===== config.mk =====
export PLATFORM = asap7
export DESIGN_NAME = dma_bus_arbiter
export DESIGN_NICKNAME = d
export VERILOG_FILES = /design/src/rtl/dma_bus_arbiter_pkg.sv /design/src/rtl/dma_bus_arbiter.sv
export SDC_FILE = /design/constraint.sdc
export NUM_CORES = 1
export LEC_CHECK = 0
export CORE_ASPECT_RATIO = 2
export CORE_MARGIN = 1
export CORE_UTILIZATION = 40
export CORNER = BC
export CTS_BUF_LIST = BUFx2_ASAP7_75t_R
export DETAILED_ROUTE_END_ITERATION = 8
export DONT_BUFFER_PORTS = 1
export PLACE_DENSITY = 0.57
export SYNTH_ARGS = -nofsm -noshare
export SYNTH_HDL_FRONTEND = slang
export SYNTH_SLANG_ARGS = --single-unit
export TNS_END_PERCENT = 50

===== constraint.sdc =====
# times in ps, capacitances in fF
create_clock -name CLK -period 170 [get_ports CLK]
set_input_delay 8.5 -clock CLK [delete_from_list [all_inputs] [get_ports CLK]]
set_output_delay 8.5 -clock CLK [all_outputs]
set_load 2 [all_outputs]

===== src/rtl/dma_bus_arbiter_pkg.sv =====
// rtl/dma_bus_arbiter_pkg.sv - shared constants and state encoding for the DMA bus arbiter
package dma_bus_arbiter_pkg;

  localparam int DEF_WORD_SIZE = 16;
  localparam int DEF_MAX_GRANT = 64;

  typedef enum logic [1:0] {
    ST_IDLE     = 2'd0,
    ST_WAIT_CPU = 2'd1,
    ST_GRANT    = 2'd2,
    ST_RELEASE  = 2'd3
  } arb_state_e;

  // DMA burst layout: 12-word transfer moved as 4-word bursts from a fixed base
  localparam logic [15:0] DMA_BASE_ADDR   = 16'h01F4;
  localparam int          DMA_LEN_WORDS   = 12;
  localparam int          DMA_BURST_WORDS = 4;

  function automatic logic [15:0] dma_burst_addr(input logic [15:0] idx);
    return DMA_BASE_ADDR + idx * 16'(DMA_BURST_WORDS);
  endfunction

endpackage


===== src/rtl/dma_bus_arbiter.sv =====
// rtl/dma_bus_arbiter.sv - CPU/DMA shared memory port arbiter with grant timeout
module dma_bus_arbiter
  import dma_bus_arbiter_pkg::*;
#(
  parameter int WORD_SIZE = DEF_WORD_SIZE,
  parameter int MAX_GRANT = DEF_MAX_GRANT
) (
  input  logic                   CLK,
  input  logic                   reset,
  input  logic                   BR,
  output logic                   BG,
  input  logic                   cpu_mem_busy,
  input  logic                   cpu_mem_req,
  output logic                   cpu_stall,
  input  logic [WORD_SIZE-1:0]   cpu_addr,
  input  logic [4*WORD_SIZE-1:0] cpu_data,
  input  logic                   cpu_write,
  input  logic [WORD_SIZE-1:0]   dma_addr,
  input  logic [4*WORD_SIZE-1:0] dma_data,
  input  logic                   dma_write,
  output logic [WORD_SIZE-1:0]   mem_addr,
  output logic [4*WORD_SIZE-1:0] mem_data,
  output logic                   mem_write,
  output logic                   dma_end,
  output logic                   grant_timeout
);

  localparam int              CNT_W    = $clog2(MAX_GRANT);
  localparam logic [CNT_W-1:0] CNT_LAST = CNT_W'(MAX_GRANT - 1);

  arb_state_e       state_q, state_d;
  logic [CNT_W-1:0] cnt_q, cnt_d;
  logic             bg_q, dma_end_q, dma_end_d, timeout_q, timeout_set;

  // A new CPU request needs no special handling: stall already covers the tie with BR.
  logic unused_cpu_mem_req;
  assign unused_cpu_mem_req = cpu_mem_req;

  always_comb begin
    state_d     = state_q;
    dma_end_d   = 1'b0;
    timeout_set = 1'b0;
    cnt_d       = '0;
    unique case (state_q)
      ST_IDLE: begin
        if (BR) state_d = cpu_mem_busy ? ST_WAIT_CPU : ST_GRANT;
      end
      ST_WAIT_CPU: begin
        if (!BR)               state_d = ST_IDLE;
        else if (!cpu_mem_busy) state_d = ST_GRANT;
      end
      ST_GRANT: begin
        cnt_d = (cnt_q == CNT_LAST) ? cnt_q : cnt_q + 1'b1;
        if (!BR) begin
          state_d   = ST_RELEASE;
          dma_end_d = 1'b1;
        end else if (cnt_q == CNT_LAST) begin
          state_d     = ST_RELEASE;
          timeout_set = 1'b1;
        end
      end
      ST_RELEASE: state_d = ST_IDLE;
      default:    state_d = ST_IDLE;
    endcase
  end

  always_ff @(posedge CLK) begin
    if (reset) begin
      state_q   <= ST_IDLE;
      cnt_q     <= '0;
      bg_q      <= 1'b0;
      dma_end_q <= 1'b0;
      timeout_q <= 1'b0;
    end else begin
      state_q   <= state_d;
      cnt_q     <= cnt_d;
      bg_q      <= (state_d == ST_GRANT);
      dma_end_q <= dma_end_d;
      timeout_q <= timeout_q | timeout_set;
    end
  end

  assign BG            = bg_q;
  assign dma_end       = dma_end_q;
  assign grant_timeout = timeout_q;
  assign cpu_stall     = (state_q != ST_IDLE) | BR;

  // RELEASE keeps the CPU address on the bus but blocks writes for one turnaround cycle.
  always_comb begin
    mem_addr  = cpu_addr;
    mem_data  = cpu_data;
    mem_write = cpu_write;
    if (state_q == ST_GRANT) begin
      mem_addr  = dma_addr;
      mem_data  = dma_data;
      mem_write = dma_write;
    end else if (state_q == ST_RELEASE) begin
      mem_write = 1'b0;
    end
  end

endmodule


==> flow_summary.json, run 1 <==
{
  "firstDrtPassIters": 4,
  "clk_pin_slew_ps": 17,
  "cp_slowest_cell": "DFFHQNx2",
  "grt_pass1_wl_um": 1130,
  "layout_common_cells": "AND3x1, AO21x1, DFFHQNx1, BUFx6f",
  "reg2regPathDepth": 4,
  "synth_cell_types": 26,
  "m4_usage_pct": 6.73,
  "grt_max_degree": 54,
  "ys.flop_type": "DFFHQNx1",
  "root_buffer": "BUFx2",
  "dp_hpwl_um": 686,
  "num_rows": 39,
  "die_w_um": 7.43,
  "postPlaceCellArea_um2": 24.7,
  "worstMarginPinSlew_ps": 40.9,
  "setup_ws_ps": 1.78,
  "cp-start-kind": "flop",
  "final_common_cell": "AND3x1",
  "dp.cells": 301,
  "cts_tree": "done",
  "overflow": 0,
  "gp_congestion": 0.547,
  "use_m2_pct": 17.0,
  "status": "finished clean",
  "num_vias": 2596,
  "total_power_uw": 425,
  "slew_headroom_pct": 87.2,
  "syn_area_per_cell_um2": 0.0984,
  "hold_depth": 3,
  "p_leak_nw": 20.9,
  "io_buffers": 0,
  "end_kind": "output port",
  "hold_class": "in2reg",
  "dieArea_um2": 95.6,
  "crit_chain": "BUFx3, BUFx12f, AND3x1, AO21x2",
  "ys_warn_count": 1,
  "setup_tns_ps": 0,
  "core_area_um2": 56.9,
  "synth_area_um2": 23.6,
  "rr_startpoint": "state_q[0]$_SDFF_PP0_",
  "setup_viol": 0,
  "clock_path_buffers": 2,
  "ant_nets": 0,
  "synthAdderAreaFrac_pct": 0,
  "track_usage_pct": 8.95,
  "critPathKind": "reg2out",
  "start_util_pct": 41.5,
  "hold_path_end": "dma_end$_SDFF_PP0_",
  "layout.cells.non_filler": 331,
  "required_ps": 162,
  "route.detailed.drc": 0,
  "fin_hold_ws_ps": 3.22,
  "wirelength_um": 891,
  "max_cap_viol_count": 0,
  "post-place-ws_ps": 16.2,
  "finalCritPeriodShare_pct": 99.0,
  "final_area_um2": 29.4,
  "fin_crit_ps": 168,
  "vdd_drop_max_uv": 5180,
  "io_pins": 252,
  "fill_cells": 308,
  "reg2reg_slack_ps": 13,
  "fmax_mhz": 5940,
  "critical_path_arrival_ps": 160,
  "synth_comb_area_leader": "simple AND/OR/NAND/NOR gates",
  "r2r-end": "state_q[0]$_SDFF_PP0_",
  "area_growth_syn_to_layout_pct": 24.5,
  "drt_first_iter_violations": 68,
  "gr-usage-m3_pct": 14.6,
  "vias_per_cell": 7.84,
  "first_global_vias": 2337,
  "tritoncts.num_buffers": 3,
  "slowest_delay_ps": 50,
  "die_h_um": 12.9,
  "utilization_pct": 51.7,
  "layout.nets": 421,
  "synth_simple_gate_area_share_pct": 37.9,
  "rsz0062_at_grt": "true",
  "grt_busiest_layer": "M2",
  "cp_max_fo": 21,
  "fin_skew_ps": 2.35,
  "insertion_delay_ps": 30,
  "diodes": 0,
  "netlist_instances": 240,
  "h-tree-depth": 1,
  "hold_viol_final": 0,
  "synth-compound-area-share_pct": 36.8,
  "drive_gt1_share_pct": 27.7,
  "mappedNetlistNets": 407,
  "powerDensity_nw_per_um2": 14500,
  "clock_sinks": 11,
  "worstHoldStart": "BR",
  "synth_seq_cells": 11,
  "synthXorXnorAreaFrac_pct": 0.679,
  "wire_per_inst_um": 2.69,
  "synth_seq_area_share_pct": 13.6,
  "async_reset_ff_share_pct": 0,
  "drv_slew": 0
}
[power by group]
part           total, mW  switching (mW)  internal [mW]  leakage, nW
Combinational      0.261           0.134          0.127         18.9
Sequential         0.103         0.00256          0.101         1.85
Clock             0.0607          0.0351         0.0256        0.163
[layout make-up]
class | instances | area (um^2) | share of cell area [%]
clock buffers | 3 | 0.219 | 0.744
clock inverters | 1 | 0.0583 | 0.199
inverters | 9 | 0.423 | 1.44
multi-input cells | 194 | 18.0 | 61.2
flip-flops and latches | 11 | 3.22 | 11.0
well taps | 78 | 2.27 | 7.74
repair buffers | 35 | 5.19 | 17.7
[logic make-up after synthesis]
kind of cell              count (synthesis)
buffers and inverters                    35
and+or+nand+nor                         100
AOI/OAI and AO/OA                        93
DFF                                      11
xor gates and xnor gates                  1
[registers in the layout, indices dropped and copies added, names as in the netlist]
register       cells
grant_timeout      1
dma_end            1
state_q            2
cnt_q              6
BG                 1
[layer usage]
| metal | vias up | wire length [um] |
|---|---|---|
| M5 | 0 | 111 |
| M7 | - | 0 |
| M6 | 0 | 0 |
| M3 | 356 | 365 |
| M1 | 903 | - |
| M4 | 132 | 169 |
| M2 | 1205 | 245 |
[how the worst max path moves through the flow]
stage,from,end,slack (ps),depth (start not counted)
after floorplan,state_q[1]$_SDFF_PP0_,state_q[0]$_SDFF_PP0_,23,4
after detailed placement,state_q[0]$_SDFF_PP0_,BG$_SDFF_PP0_,16,3
final,state_q[0]$_SDFF_PP0_,mem_data[55],2,4
after global placement,state_q[0]$_SDFF_PP0_,BG$_SDFF_PP0_,17,3
after global routing,state_q[0]$_SDFF_PP0_,mem_data[55],-3,4
after CTS,state_q[1]$_SDFF_PP0_,mem_data[55],-2,4
[synthesized netlist by cell type (2+ instances only)]
master / instances / area (um^2)
NAND2x1: 2 / 0.175
OAI22x1: 2 / 0.292
BUFx2: 19 / 1.39
INVx1: 8 / 0.350
OR2x2: 3 / 0.262
AO21x1: 80 / 7.00
AND3x1: 83 / 7.26
OA21x2: 4 / 0.408
AND2x2: 5 / 0.437
BUFx4f: 5 / 0.583
DFFHQNx1: 11 / 3.21
NOR2x1: 2 / 0.175
OA211x2: 3 / 0.350
[worst max-delay path, delay by kind of cell (launching register included)]
family | cells | cell delay (ps)
AOI/OAI and AO/OA | 1 | 21
DFF | 1 | 50
buffers and inverters | 2 | 36
and+or+nand+nor | 1 | 16
[what timing repair did]
action	CTS	global route
endpoints found under the setup margin	81	81
setup buffers	1	11
cloned	0	9
pin swaps	0	64
endpoints found under the hold margin	6	0
hold buffers	6	0
resized for setup	1	53
(Power assumes the default switching activity.)
==> inputs of run 2 (changes only) <==
--- a/config.mk
+++ b/config.mk
@@ -5,6 +5,7 @@
 export SDC_FILE = /design/constraint.sdc
 export NUM_CORES = 1
 export LEC_CHECK = 0
+export ABC_AREA = 1
 export CORE_ASPECT_RATIO = 2
 export CORE_MARGIN = 1
 export CORE_UTILIZATION = 40
@@ -12,7 +13,7 @@
 export CTS_BUF_LIST = BUFx2_ASAP7_75t_R
 export DETAILED_ROUTE_END_ITERATION = 8
 export DONT_BUFFER_PORTS = 1
-export PLACE_DENSITY = 0.57
+export PLACE_DENSITY_LB_ADDON = 0.05
 export SYNTH_ARGS = -nofsm -noshare
 export SYNTH_HDL_FRONTEND = slang
 export SYNTH_SLANG_ARGS = --single-unit
==> flow_summary.json, run 2 <==
{
  "wirelength_um": 930,
  "wire_per_inst_um": 2.70,
  "synth_comb_area_leader": "simple AND/OR/NAND/NOR gates",
  "cp_slowest_cell": "DFFHQNx2",
  "largest-register": "cnt_q",
  "vdd_drop_max_uv": 6660,
  "slew_headroom_pct": 78.7,
  "clock_path_buffers": 2,
  "worstMarginPinSlew_ps": 68.2,
  "yosysMostFrequentCell": "AND3x1",
  "io_pins": 252,
  "insertion_delay_ps": 30,
  "grt_max_degree": 48,
  "die_h_um": 13.2,
  "route.detailed.drc": 0,
  "synthXorXnorAreaFrac_pct": 1.29,
  "start_util_pct": 40.9,
  "diodes": 0,
  "dr_wl_m3_um": 391,
  "syn_area_per_cell_um2": 0.101,
  "hold_depth": 4,
  "area_growth_syn_to_layout_pct": 23.4,
  "vias_per_cell": 7.34,
  "final_common_cell": "AND3x1",
  "synth_seq_cells": 11,
  "cp-start-kind": "flop",
  "layout_common_cells": "AND3x1, AO21x1, AO21x2, BUFx2, BUFx12f",
  "tritoncts.num_buffers": 3,
  "root_buffer": "BUFx2",
  "clock_sinks": 11,
  "fmax_mhz": 5680,
  "synth_simple_gate_area_share_pct": 37.8,
  "fin_crit_ps": 176,
  "wl_m2_um": 275,
  "end_kind": "output port",
  "mappedNetlistNets": 414,
  "status": "complete, but fails checks",
  "ant_nets": 0,
  "synthAdderAreaFrac_pct": 0,
  "dp_hpwl_um": 697,
  "ys_warn_count": 1,
  "cp_max_fo": 47,
  "yosys.area.top_type": "AND3x1",
  "clk_pin_slew_ps": 17,
  "async_reset_ff_share_pct": 0,
  "num_vias": 2532,
  "synth-compound-area-share_pct": 34.8,
  "max_cap_viol_count": 0,
  "die_w_um": 7.58,
  "synth_area_um2": 24.9,
  "netlist_instances": 247,
  "dr_wl_m4_um": 193,
  "setup_viol": 71,
  "slowest_delay_ps": 53,
  "track_usage_pct": 10.1,
  "finalCritPeriodShare_pct": 104,
  "gp_congestion": 0.566,
  "p_leak_nw": 21.7,
  "synth_seq_area_share_pct": 12.9,
  "io_buffers": 0,
  "critPathKind": "reg2out",
  "firstDrtPassIters": 4,
  "crit_chain": "BUFx6f, AND3x1, AO21x2",
  "setup_ws_ps": -6.03,
  "largest_register_ffs": 6,
  "critical_path_arrival_ps": 168,
  "reg2regPathDepth": 6,
  "required_ps": 162,
  "violations": "setup timing",
  "synth_top_area_share_pct": 28.4,
  "overflow": 0,
  "core_area_um2": 61.0,
  "drt_first_iter_violations": 75,
  "first_global_vias": 2479,
  "final_area_um2": 30.7,
  "layout.cells.non_filler": 345,
  "powerDensity_nw_per_um2": 14400,
  "dieArea_um2": 99.8,
  "layout.nets": 431,
  "synth_area_leaders": "AND3x1, AO21x1, DFFHQNx1",
  "cts_tree": "done",
  "hold_viol_final": 0,
  "grt_pass1_wl_um": 1310,
  "fin_skew_ps": 2.10,
  "h-tree-depth": 1,
  "drv_slew": 0,
  "ys.flop_type": "DFFHQNx1",
  "synth_cell_types": 26,
  "num_rows": 41,
  "postPlaceCellArea_um2": 25.6,
  "hold_class": "in2reg",
  "drive_gt1_share_pct": 33.5,
  "reg.largest.list": "cnt_q: 6 flops, state_q: 2 flops",
  "synth_commonest_cells": "AND3x1, AO21x1, AO21x2",
  "rsz0062_at_grt": "true",
  "dp.cells": 310
}
[run 2: cell types whose count changed in the layout (fill, tap and decap cells not counted), sizes merged, moves of 3 or more]
cell / before / now
OR2: 3 / 0
NOR2: 2 / 12
AND2: 5 / 1
NAND2: 3 / 7
OA211: 3 / 0
INV: 10 / 15
[run 2: what timing repair did]
item,4_1_cts,5_1_grt
cloned,9,5
hold buffers,8,0
pin swaps,7,19
setup endpoints to repair,80,80
hold endpoints to repair,5,0
gates resized for setup,43,11
setup buffers,7,2
[run 2: kinds of logic (layout without fill, tap and decap cells)]
kind of cell / after synthesis / count (layout)
AO/OA/AOI/OAI: 91 / 91
XOR/XNOR: 2 / 2
buffers and inverters: 39 / 55
AND/OR/NAND/NOR: 104 / 104
flip-flops: 11 / 11
[run 2: area by class of cell]
| cell class | instances | area, um^2 |
|---|---|---|
| clock buffers | 4 | 0.292 |
| fillers | 329 | 30.2 |
| inverters | 13 | 0.787 |
| multi-input cells | 197 | 18.4 |
| flip-flops and latches | 11 | 3.24 |
| well taps | 82 | 2.39 |
| repair buffers | 36 | 5.42 |
| repair inverters | 2 | 0.175 |
[run 2: critical path, delay by kind of cell, from the launching register on]
family | cells | cell delay (ps)
AOI/OAI and AO/OA | 1 | 20
buffers and inverters | 1 | 24
DFF | 1 | 53
and+or+nand+nor | 1 | 22
[run 2: where the power goes]
group,total (mW),switching (mW),internal (mW)
Clock,0.0657,0.0345,0.0312
Sequential,0.104,0.00264,0.101
Combinational,0.272,0.140,0.133
[run 2: worst paths after layout]
check                                           start                     to  slack (ps)
worst min-delay path                     cpu_mem_busy  state_q[0]$_SDFF_PP0_         0.1
worst min register to register  cnt_q[3]$_SDFFE_PP0N_  cnt_q[3]$_SDFFE_PP0N_          42
worst max-delay path            state_q[0]$_SDFF_PP0_           mem_data[13]          -6
worst max register to register  state_q[1]$_SDFF_PP0_  cnt_q[0]$_SDFFE_PP0N_          13
[run 2: per-stage QoR]
stage	setup WS [ps]	hold WS (ps)	setup TNS (ps)	power (mW)	util [%]
after floorplan	31.3	3.23	0	0.319	-
after global routing	-11.1	1.28	-673	0.455	50.4
final	-6.03	0.132	-191	0.442	50.4
after global placement	14.4	3.55	0	0.318	41.9
after detailed placement	13.6	3.80	0	0.319	41.9
after CTS	-2.35	0.0490	-41.5	0.429	48.6
[run 2: layer usage]
metal	up-vias	share of wire, %	global-route usage, %
M2	1214	30	19.6
M3	331	42	18.2
M7	-	0	0
M6	0	0	0
M1	910	-	-
M5	0	7.5	4.53
M4	77	21	7.55
